**config.mk**
```make
export PLATFORM = ihp-sg13g2
export DESIGN_NAME = item_spawner
export DESIGN_NICKNAME = d
export VERILOG_FILES = /design/src/rtl/item_pkg.sv /design/src/rtl/item_lfsr16.sv /design/src/rtl/item_spawner.sv
export SDC_FILE = /design/constraint.sdc
export NUM_CORES = 1
export LEC_CHECK = 0
export BUFFER_PORTS_ARGS = -buffer_cell sg13g2_buf_2
export CORE_ASPECT_RATIO = 1.25
export CORE_MARGIN = 20
export CORE_UTILIZATION = 60
export DETAILED_ROUTE_END_ITERATION = 10
export HOLD_SLACK_MARGIN = 0.1
export PLACE_DENSITY_LB_ADDON = 0.12
export SKIP_CTS_REPAIR_TIMING = 1
export SYNTH_ARGS = -nofsm -noshare
export SYNTH_HDL_FRONTEND = slang
export SYNTH_SLANG_ARGS = --single-unit
```
**constraint.sdc**
```tcl
create_clock -name clk -period 2.2 [get_ports clk]
set_input_delay 0.22 -clock clk [delete_from_list [all_inputs] [get_ports clk]]
set_output_delay 0.22 -clock clk [all_outputs]
set_load 0.01 [all_outputs]
```
**src/rtl/item_pkg.sv**
```systemverilog
`default_nettype none
// ============================================================================
// Module  : item_pkg
// Purpose : Shared item codes, spawner state encoding and LFSR taps.
// Revision: 1.0 - initial release
// ============================================================================
package item_pkg;

    localparam logic [2:0] ITEM_NONE       = 3'd0;
    localparam logic [2:0] ITEM_INVINCIBLE = 3'd1;
    localparam logic [2:0] ITEM_FASTER     = 3'd2;
    localparam logic [2:0] ITEM_FROZEN     = 3'd3;
    localparam logic [2:0] ITEM_LASER      = 3'd4;

    // Galois taps 16,14,13,11 for a right-shifting register.
    localparam logic [15:0] c_LFSR_TAP_MASK = 16'hB400;

    typedef enum logic [2:0] {
        ST_IDLE     = 3'd0,
        ST_COOLDOWN = 3'd1,
        ST_DRAW     = 3'd2,
        ST_ARMED    = 3'd3,
        ST_RELEASE  = 3'd4
    } spawn_state_t;

    function automatic logic [15:0] lfsr_next(input logic [15:0] v);
        lfsr_next = v[0] ? ((v >> 1) ^ c_LFSR_TAP_MASK) : (v >> 1);
    endfunction

endpackage
`default_nettype wire

```
**src/rtl/item_lfsr16.sv**
```systemverilog
`default_nettype none
// ============================================================================
// Module  : item_lfsr16
// Purpose : Free-running 16-bit Galois LFSR, reloaded with seed on reset.
// Revision: 1.0 - initial release
// ============================================================================
module item_lfsr16
    import item_pkg::*;
(
    input  logic        clk,
    input  logic        rst,
    input  logic [15:0] seed,
    output logic [15:0] q
);

    logic [15:0] r_q;

    always_ff @(posedge clk) begin
        if (rst) begin
            r_q <= seed;
        end else begin
            r_q <= lfsr_next(r_q);
        end
    end

    assign q = r_q;

endmodule
`default_nettype wire

```
**src/rtl/item_spawner.sv**
```systemverilog
`default_nettype none
// ============================================================================
// Module  : item_spawner
// Purpose : Places reward items on free grid cells after a cooldown and holds
//           them with set_require until pickup (or timeout when the
//           ITEM_SPAWN_TIMEOUT_EN macro is defined).
// Revision: 1.0 - initial release
// ============================================================================
module item_spawner #(
    parameter int          COOLDOWN_TICKS = 20,
    parameter int          LIFETIME_TICKS = 40,
    parameter int          GRID_W         = 20,
    parameter int          GRID_H         = 15,
    parameter logic [15:0] SEED           = 16'hACE1
) (
    input  logic       clk,
    input  logic       rst,
    input  logic       tick_4Hz,
    input  logic       enable,
    input  logic [4:0] mytank_xpos,
    input  logic [4:0] mytank_ypos,
    input  logic       set_finish,
    output logic       set_require,
    output logic [2:0] item_type,
    output logic [4:0] random_xpos,
    output logic [4:0] random_ypos,
    output logic       item_expired
);

    import item_pkg::*;

    localparam logic [7:0] c_COOLDOWN = 8'(COOLDOWN_TICKS);
    localparam logic [5:0] c_GRID_W   = 6'(GRID_W);
    localparam logic [5:0] c_GRID_H   = 6'(GRID_H);

    logic [15:0]  w_lfsr;
    logic [4:0]   w_cand_x;
    logic [4:0]   w_cand_y;
    logic [2:0]   w_cand_type;
    logic         w_cand_ok;
    logic [7:0]   w_cnt_inc;
    logic         w_lfsr_unused;

    spawn_state_t r_state;
    logic [7:0]   r_cnt;
    logic         r_set_require;
    logic [2:0]   r_item_type;
    logic [4:0]   r_xpos;
    logic [4:0]   r_ypos;

    item_lfsr16 u_lfsr (
        .clk  (clk),
        .rst  (rst),
        .seed (SEED),
        .q    (w_lfsr)
    );

    assign w_cand_x      = w_lfsr[4:0];
    assign w_cand_y      = w_lfsr[9:5];
    assign w_cand_type   = {1'b0, w_lfsr[11:10]} + 3'd1;
    assign w_lfsr_unused = ^w_lfsr[15:12];
    assign w_cnt_inc     = r_cnt + 8'd1;

    // A candidate must lie on the grid and must not land under the player.
    assign w_cand_ok = ({1'b0, w_cand_x} < c_GRID_W) &&
                       ({1'b0, w_cand_y} < c_GRID_H) &&
                       !((w_cand_x == mytank_xpos) && (w_cand_y == mytank_ypos));

`ifdef ITEM_SPAWN_TIMEOUT_EN
    localparam logic [7:0] c_LIFETIME = 8'(LIFETIME_TICKS);
    logic r_item_expired;
    assign item_expired = r_item_expired;
`else
    logic [7:0] w_lifetime_unused;
    assign w_lifetime_unused = 8'(LIFETIME_TICKS);
    assign item_expired      = 1'b0;
`endif

    always_ff @(posedge clk) begin
        if (rst || !enable) begin
            r_state       <= ST_IDLE;
            r_cnt         <= 8'd0;
            r_set_require <= 1'b0;
            r_item_type   <= ITEM_NONE;
            r_xpos        <= 5'd0;
            r_ypos        <= 5'd0;
`ifdef ITEM_SPAWN_TIMEOUT_EN
            r_item_expired <= 1'b0;
`endif
        end else begin
`ifdef ITEM_SPAWN_TIMEOUT_EN
            r_item_expired <= 1'b0;
`endif
            case (r_state)
                ST_IDLE: begin
                    r_cnt   <= 8'd0;
                    r_state <= ST_COOLDOWN;
                end
                ST_COOLDOWN: begin
                    if (tick_4Hz) begin
                        if (w_cnt_inc == c_COOLDOWN) begin
                            r_cnt   <= 8'd0;
                            r_state <= ST_DRAW;
                        end else begin
                            r_cnt <= w_cnt_inc;
                        end
                    end
                end
                ST_DRAW: begin
                    if (w_cand_ok) begin
                        r_xpos        <= w_cand_x;
                        r_ypos        <= w_cand_y;
                        r_item_type   <= w_cand_type;
                        r_set_require <= 1'b1;
                        r_cnt         <= 8'd0;
                        r_state       <= ST_ARMED;
                    end
                end
                ST_ARMED: begin
                    // Pickup is checked first so it beats a same-cycle timeout.
                    if (set_finish) begin
                        r_set_require <= 1'b0;
                        r_item_type   <= ITEM_NONE;
                        r_state       <= ST_RELEASE;
                    end
`ifdef ITEM_SPAWN_TIMEOUT_EN
                    else if (tick_4Hz) begin
                        if (w_cnt_inc == c_LIFETIME) begin
                            r_item_expired <= 1'b1;
                            r_set_require  <= 1'b0;
                            r_item_type    <= ITEM_NONE;
                            r_cnt          <= 8'd0;
                            r_state        <= ST_COOLDOWN;
                        end else begin
                            r_cnt <= w_cnt_inc;
                        end
                    end
`endif
                end
                ST_RELEASE: begin
                    if (!set_finish) begin
                        r_cnt   <= 8'd0;
                        r_state <= ST_COOLDOWN;
                    end
                end
                default: begin
                    r_state <= ST_IDLE;
                end
            endcase
        end
    end

    assign set_require = r_set_require;
    assign item_type   = r_item_type;
    assign random_xpos = r_xpos;
    assign random_ypos = r_ypos;

endmodule
`default_nettype wire
```
==> results of run 1 <==
## stage by stage
step | hold slack, ns | area [µm²]
floorplan | 0.246 | 4100
global placement | 0.257 | 4290
detailed placement | 0.264 | 4290
CTS | 0.152 | 4460
global route | 0.148 | 4460
finish | 0.155 | 4460
## layout by cell type, fill, tap and decap left out, types with 7 or more instances in the layout
cell type and count:
buf_2 28, a21oi_1 14, xor2_1 10, tiehi 41, buf_4 9, nor2_1 11, inv_1 14, or2_1 7
nor2b_1 11, nand2_1 11, nand2b_1 8, mux2_1 12, dfrbpq_1 41, and2_1 22, buf_1 8
## layer usage
metal | track usage [%] | vias to the layer above | share of wire (%)
Metal1 | - | 864 | -
Metal2 | 16.9 | 659 | 55
Metal3 | 9.08 | 19 | 43
Metal4 | 0.174 | 2 | 2.4
Metal5 | 0 | - | 0.086
## registers in the layout, indices dropped and copies added (netlist names)
name         count
set_require      1
r_cnt            8
r_state          3
u_lfsr.q        16
random_xpos      5
random_ypos      5
item_type        3
## worst min path at each step
stage / to / start / slack, ns
after global routing: u_lfsr.q[9] / rst / 0.15
final: u_lfsr.q[9] / rst / 0.15
after CTS: u_lfsr.q[9] / rst / 0.15
after detailed placement: u_lfsr.q[14] / u_lfsr.q[15] / 0.26
after global placement: u_lfsr.q[14] / u_lfsr.q[15] / 0.26
after floorplan: u_lfsr.q[14] / u_lfsr.q[15] / 0.25
## logic make-up (layout without fill, tap and decap cells)
logic type / count (synthesis) / count (layout)
mux: 12 / 12
flops: 41 / 41
other cells: 2 / 42
xor+xnor: 14 / 14
simple gates: 98 / 98
compound gates: 28 / 28
buf+inv: 17 / 59
## cell type report
type,count,area share [%]
inverter,7,0.854
tie,42,6.83
clock buffer,9,2.93
sequential,41,45.0
timing repair buffer,36,7.00
multi-input combinational,152,36.5
clock inverter,7,0.854
## power breakdown
part,total [mW],internal [mW],switching [mW]
clock network,0.334,0.160,0.174
registers,1.04,1.02,0.0140
logic,0.0908,0.0434,0.0474
total,1.46,1.23,0.236
## worst max-delay path, stage by stage, from the launching register on
cell and delay (ns):
dfrbpq_1 0.25, xor2_1 0.14, nor4_2 0.16, and3_1 0.15, or3_1 0.20, buf_1 0.24
mux2_1 0.20
==> impl_metrics.toml, run 1 <==
[sta]
tightest_slew_ns = 0.338
fin_crit_ns = 1.45
fin_skew_ns = 0.00639
setup_viol = 0
maxSlewViolCount = 0
grt_setup_unrepaired = "no"
hold_viol_final = 0
slew_headroom_pct = 86.5
drv_fanout = 0
setup_tns_ns = 0
finalCritPeriodShare_pct = 65.8
clock.fmax_mhz = 691
worst_slack_ns = 0.753

[synthesis]
synthSimpleGateAreaFrac_pct = 24.3
synth.distinct_cells = 34
ys_seq_elements = 41
yosysMostFrequentCell = "dfrbpq_1"
avgSynthCellArea_um2 = 18.0
synth_area_mm2 = 0.00381
yosys-top-cells-area = "dfrbpq_1 (53%), mux2_1 (5.7%), and2_1 (5.2%), xor2_1 (3.8%), a21oi_1 (3.3%)"
seq_area_frac_synth_pct = 52.7
synth-compound-area-share_pct = 7.43
yosys_warnings = 1
ys.flop_type = "dfrbpq_1"
syn_inst = 212
yosysTopAreaCellShare_pct = 52.7
yosysTopAreaCell = "dfrbpq_1"
synth.area.mux_share_pct = 5.72
ys_top_cells_by_count = "dfrbpq_1 (41), and2_1 (22), a21oi_1 (14), mux2_1 (12)"
synth_comb_area_leader = "simple AND/OR/NAND/NOR gates"
synth_xor_area_share_pct = 5.34

[grt]
overflow = 0
antenna_found_initial = 0
grt_pass1_wl_um = 9580
grtUsageTotal_pct = 6.23
grt_max_degree = 9
grt_pass1_vias = 1607

[floorplanning]
core_mm2 = 0.00591
start_util_pct = 64.5
n_tap_cell = 0
die-area_mm2 = 0.0144
rows = 22
io_pins = 30
dieWidth_um = 111
die_h_um = 129

[cells_and_area]
diodes = 0
final_util_pct = 75.5
fin_cells = 294
synthToLayoutAreaGrowth_pct = 17.1
multiInputGateArea_mm2 = 0.00163
num-fill-cells = 276
seq_area_mm2 = 0.00201
fin_nets = 304
drive_gt1_share_pct = 14.3

[setup_path]
critPathArrivalTime_ns = 1.56
critPathRequiredTime_ns = 2.31
r2r_cells = 6
startpoint = "u_lfsr.q[0]"
reg2reg_to = "random_xpos[3]"
crit_fanout = 8
rr_startpoint = "u_lfsr.q[0]"
crit_end = "random_xpos[3]"
critPathCaptureType = "register"
r2r_slack_ns = 0.75
criticalPathCategory = "register to register"
start_kind = "register"

[clock_tree]
cts_buffer_depth = 2
cts_sinks = 41
cts_tree = "built"
cts.clk_slew.worst_paths_ns = 0.04
cts_root_buf = "buf_4"
clock_latency_ns = 0.23
htreeDepth = 3
numCtsBuffers = 9

[pwr]
totalPowerFinal_mw = 1.46
irDropWorstVdd_uv = 2670
power.density_mw_per_mm2 = 328
p_leak_nw = 110

[drt]
drt-metal2-wl_um = 3190
firstDrtPassIters = 4
wl_per_cell_um = 19.8
drc_errors = 0
route.metal4.wl_um = 142
vias = 1544
final_antenna_net_count = 0
metal3_length_um = 2480
wl_um = 5820
viasPerCell = 5.25
dr.first_iter.drc_count = 80

[place]
dp.cells = 278
hpwl_um = 4570
gp_congestion = 0.511
pre_cts_ws_ns = 0.734
placement.io_buffers = 28

[worst_hold_path]
whs_path_depth = 2
hp-class = "input pin to register"

[status]
status = "finished clean"

[job]
drv_cap = 0
(Power assumes the default switching activity.)
==> run 2, diff against run 1 <==
ABC_AREA = 1   (was not set)
CORE_UTILIZATION = 56   (was 60)
clock period = 1.35 ns   (was 2.2 ns; I/O delays follow)
==> run 2 against run 1 <==
Net effect:
- count of clock-buffer cells in the layout stayed put
- via count increased by 3.7%
- core utilization down 1.6 points
- register-to-register slack lost 0.71 ns
- sequential power grew 63%
- synthesized area fell by 6.2%
- hold slack better by 0.028 ns
- largest power group unchanged
- highest routed layer is now Metal4
==> impl_metrics.toml, run 2 <==
[sta]
finalCritPeriodShare_pct = 96.5
setup_tns_ns = 0
maxSlewViolCount = 0
fin_crit_ns = 1.30
fin_skew_ns = 0.00809
setup_viol = 0
slew_headroom_pct = 92.1
worst_slack_ns = 0.0467
holdWs_ns = 0.183
tightest_slew_ns = 0.199
drv_fanout = 0
clock.fmax_mhz = 767
hold_viol_final = 0

[grt]
antenna_found_initial = 0
grt_pass1_wl_um = 9710
grt_max_degree = 9
grt_pass1_vias = 1578
grtUsageTotal_pct = 6.43
overflow = 0

[drt]
vias = 1601
final_antenna_net_count = 0
wl_per_cell_um = 19.7
firstDrtPassIters = 4
wl_um = 6190
drc_errors = 0
dr.first_iter.drc_count = 87
viasPerCell = 5.10

[clock_tree]
numCtsBuffers = 9
cts.clk_slew.worst_paths_ns = 0.04
cts_buffer_depth = 2
cts_tree = "built"
cts_sinks = 41
htreeDepth = 3
clock_latency_ns = 0.23
cts_root_buf = "buf_4"

[synthesis]
yosysTopAreaCell = "dfrbpq_1"
avgSynthCellArea_um2 = 16.2
synth_area_mm2 = 0.00357
synth.distinct_cells = 27
yosys_warnings = 1
ys.flop_type = "dfrbpq_1"
yosysTopAreaCellShare_pct = 56.2
seq_area_frac_synth_pct = 56.2
yosysMostFrequentCell = "dfrbpq_1"
syn_inst = 221
ys_seq_elements = 41
ys_top_cells_by_count = "dfrbpq_1 (41), a21oi_1 (31), nand2_1 (27), inv_1 (24), o21ai_1 (19)"
yosys-top-cells-area = "dfrbpq_1 (56%), a21oi_1 (7.9%), nand2_1 (5.5%), o21ai_1 (4.8%), xnor2_1 (4.1%)"

[floorplanning]
n_tap_cell = 0
start_util_pct = 60.5
die_h_um = 129
core_mm2 = 0.00591
rows = 22
dieWidth_um = 111
die-area_mm2 = 0.0144
io_pins = 30

[pwr]
irDropWorstVdd_uv = 3420
switchingPower_mw = 0.413
p_leak_nw = 116
combPwrFrac_pct = 7.6
power.density_mw_per_mm2 = 554
clkPwrFrac_pct = 22.4
p_int_mw = 2.00
p_seq_share_pct = 70.0
switching_share_pct = 17.1

[worst_hold_path]
hp-class = "input pin to register"

[setup_path]
path_common_cell = "nand2_2"
critPathRequiredTime_ns = 1.46
worstPathCellList = "nand2_2, nor2_2, nand2_2, nor2b_2, nand3_1, nand2b_2, nand3_1, nand2_2, inv_2, nand2_2, nand2_2, nor2b_2"
r2r_slack_ns = 0.05
critPathMaxStageDelay_ns = 0.23
critPathCaptureType = "register"
criticalPathCategory = "register to register"
crit_fanout = 4
critPathArrivalTime_ns = 1.42
cp_slowest_cell = "dfrbpq_1"
start_kind = "register"

[job]
drv_cap = 0

[status]
status = "finished clean"

[cells_and_area]
final_cell_mix = "tiehi (41), dfrbpq_1 (40), inv_1 (31), a21oi_1 (31), buf_2 (29)"
multiInputGateArea_mm2 = 0.00133
seq_area_mm2 = 0.00201
final_common_cell = "tiehi"
final_util_pct = 73.9
largest_register_ffs = 16
diodes = 0
fin_nets = 324
num-fill-cells = 282
drive_gt1_share_pct = 17.8
synthToLayoutAreaGrowth_pct = 22.1

[place]
pre_cts_ws_ns = 0.0478
hpwl_um = 4940
gp_congestion = 0.499
placement.io_buffers = 28
## run 2: cell types whose count changed after synthesis, moves of 7 or more
cell,previous run,this run
a21oi_1,14,31
and2_1,22,0
inv_1,7,24
mux2_1,12,0
nand2_1,11,27
nor2b_1,11,4
o21ai_1,5,19
or2_1,7,0
xor2_1,10,1
## run 2: metal layers
layer | wire length, µm | share of wire [%] | global-route usage [%]
Metal2 | 3790 | 61 | 19.1
Metal3 | 2260 | 36 | 8.25
Metal4 | 144 | 2.3 | 0.0695
Metal5 | 0 | 0 | 0
## run 2: through the flow
step | total power [mW] | std cells | cell area (µm²)
final | 2.42 | 314 | 4360
after global routing | 2.51 | 314 | 4360
after CTS | 2.42 | 310 | 4320
after detailed placement | 1.88 | 294 | 4150
after global placement | 1.88 | 294 | 4150
after floorplan | 1.83 | 261 | 3860
## run 2: logic make-up after synthesis
logic type	count (synthesis)	synth area share, %
XOR/XNOR	11	4.47
flip-flops	41	56.2
AND/OR/NAND/NOR	83	20.0
other	2	0.406
AO/OA/AOI/OAI	50	12.7
buffers and inverters	34	6.20
## run 2: worst max-delay path, delay by kind of cell (launching register included)
kind                   cells  cell delay (ns)
buffers and inverters      1             0.04
flip-flops                 1             0.23
AND/OR/NAND/NOR           11             0.93
## run 2: cell type report
type / count / area share [%]
Inverter: 28 / 3.83
Clock buffer: 9 / 2.99
Clock inverter: 7 / 0.873
Timing Repair Buffer: 43 / 8.73
Tie cell: 42 / 6.99
Sequential cell: 41 / 46.1
Multi-Input combinational cell: 144 / 30.5
## run 2: power groups by stage
stage	Sequential, mW	Combinational (mW)	Clock [mW]
after CTS	1.69	0.173	0.556
after floorplan	1.71	0.123	0
final	1.69	0.183	0.542
after global placement	1.71	0.171	0
after global routing	1.69	0.206	0.606
after detailed placement	1.71	0.172	0
## run 2: final timing paths
check / from / cells past startpoint / end
max: r_cnt[1] / 12 / r_state[0]
min: set_finish / 5 / r_state[2]
max reg2reg: r_cnt[1] / 12 / r_state[0]
min reg2reg: u_lfsr.q[15] / 1 / u_lfsr.q[14]
==> run 3, diff against run 2 <==
ABC_AREA = not set   (was 1)
CORE_UTILIZATION = 57   (was 56)
==> run 3 against run 2 <==
Net effect:
- cell area increased by 4.2%
- largest cell class unchanged
- routed wire length decreased by 1.3%
- combinational power decreased by 13%
- critical endpoint is now random_xpos[3]
- first-iteration DRC count increased by 6.9%
==> impl_metrics.toml, run 3 (synthesis results as in run 1) <==
[status]
status = "finished clean"

[setup_path]
criticalPathCategory = "register to register"
crit_end = "random_xpos[3]"
critPathArrivalTime_ns = 1.34
critPathCaptureType = "register"
r2r_cells = 6
start_kind = "register"
crit_fanout = 8
reg2reg_to = "random_xpos[3]"
critPathRequiredTime_ns = 1.46
rr_startpoint = "u_lfsr.q[2]"
startpoint = "u_lfsr.q[2]"
r2r_slack_ns = 0.12

[sta]
fin_crit_ns = 1.23
setup_tns_ns = 0
hold_viol_final = 0
tightest_slew_ns = 0.277
grt_setup_unrepaired = "no"
fin_skew_ns = 0.00211
clock.fmax_mhz = 814
maxSlewViolCount = 0
finalCritPeriodShare_pct = 91.0
slew_headroom_pct = 89.0
setup_viol = 0
drv_fanout = 0

[pwr]
p_leak_nw = 126
power.density_mw_per_mm2 = 524
irDropWorstVdd_uv = 5080

[place]
placement.io_buffers = 28
place_area_mm2 = 0.00433
hpwl_um = 4840
gp_congestion = 0.504

[clock_tree]
numCtsBuffers = 9
cts_root_buf = "buf_4"
cts.clk_slew.worst_paths_ns = 0.04
cts_tree = "built"
htreeDepth = 3
cts_buffer_depth = 2
clock_latency_ns = 0.23
cts_sinks = 41

[drt]
drc_errors = 0
firstDrtPassIters = 4
vias = 1568
wl_um = 6110
final_antenna_net_count = 0
wl_per_cell_um = 20.2
viasPerCell = 5.17
dr.first_iter.drc_count = 93

[floorplanning]
die-area_mm2 = 0.0149
die_h_um = 131
core_mm2 = 0.00630
io_pins = 30
dieWidth_um = 113
n_tap_cell = 0
rows = 23
start_util_pct = 60.4

[grt]
antenna_found_initial = 0
grtUsageTotal_pct = 6.17
overflow = 0
grt_pass1_wl_um = 9920
grt_pass1_vias = 1617
grt_max_degree = 9

[job]
drv_cap = 0

[cells_and_area]
drive_gt1_share_pct = 14.9
final_cell_mix = "dfrbpq_1 (41), tiehi (41), buf_2 (31)"
num-fill-cells = 317
fin_nets = 313
diodes = 0
synthToLayoutAreaGrowth_pct = 19.4
seq_area_mm2 = 0.00201
multiInputGateArea_mm2 = 0.00163
largest_register_ffs = 16
design_area_mm2 = 0.00455

[worst_hold_path]
hp-class = "input pin to register"
[run 3: changes by cell type in the layout (fill, tap and decap cells not counted), sizes merged, moves of 6 or more]
| cell | change |
|---|---|
| a21oi | -17 |
| and2 | +23 |
| inv | -21 |
| mux2 | +12 |
| nand2 | -22 |
| nor2 | -7 |
| o21ai | -14 |
| or2 | +8 |
| xnor2 | -6 |
| xor2 | +9 |
[run 3: layout make-up]
class	count	share of cell area, %
sequential	41	44.2
inverter	7	0.838
multi-input combinational	152	35.8
clock inverter	7	0.838
timing repair buffer	45	8.82
tie	42	6.70
clock buffer	9	2.87
[run 3: worst min path at each step]
stage	to	slack [ns]	startpoint	cells after the start
floorplan	r_state[2]	0.22	set_finish	2
global placement	u_lfsr.q[14]	0.25	u_lfsr.q[15]	1
detailed placement	u_lfsr.q[14]	0.26	u_lfsr.q[15]	1
CTS	u_lfsr.q[9]	0.06	rst	2
global route	set_require	0.18	enable	3
finish	set_require	0.17	enable	3
[run 3: through the flow]
| stage | util, % | setup slack [ns] | power (mW) | hold slack, ns | cells |
|---|---|---|---|---|---|
| 2_1_floorplan | - | 0.189 | 1.82 | 0.217 | 252 |
| 3_3_place_gp | 68.8 | 0.133 | 1.86 | 0.254 | 283 |
| 3_5_place_dp | 68.8 | 0.107 | 1.86 | 0.258 | 283 |
| 4_1_cts | 71.4 | 0.0897 | 2.40 | 0.0615 | 299 |
| 5_1_grt | 72.2 | 0.0576 | 2.47 | 0.182 | 303 |
| 6_report | 72.2 | 0.122 | 2.39 | 0.174 | 303 |
[run 3: per-layer routing]
layer   GRT usage (%)  up-vias  routed length, µm
Metal1              -      883                  -
Metal2           16.3      656               3440
Metal3           9.13       29               2490
Metal4              0        0                184
Metal5              0        -                  0
[run 3: critical path, cell delays in order (launching register included)]
cell      delay, ns
dfrbpq_1       0.22
xor2_1         0.13
nor4_2         0.18
and3_1         0.15
or3_1          0.10
buf_2          0.15
mux2_1         0.18
[run 3: report_power, final]
part	total, mW	switching (mW)	internal, mW
combinational	0.159	0.0818	0.0771
sequential	1.69	0.0206	1.67
clock	0.540	0.280	0.260
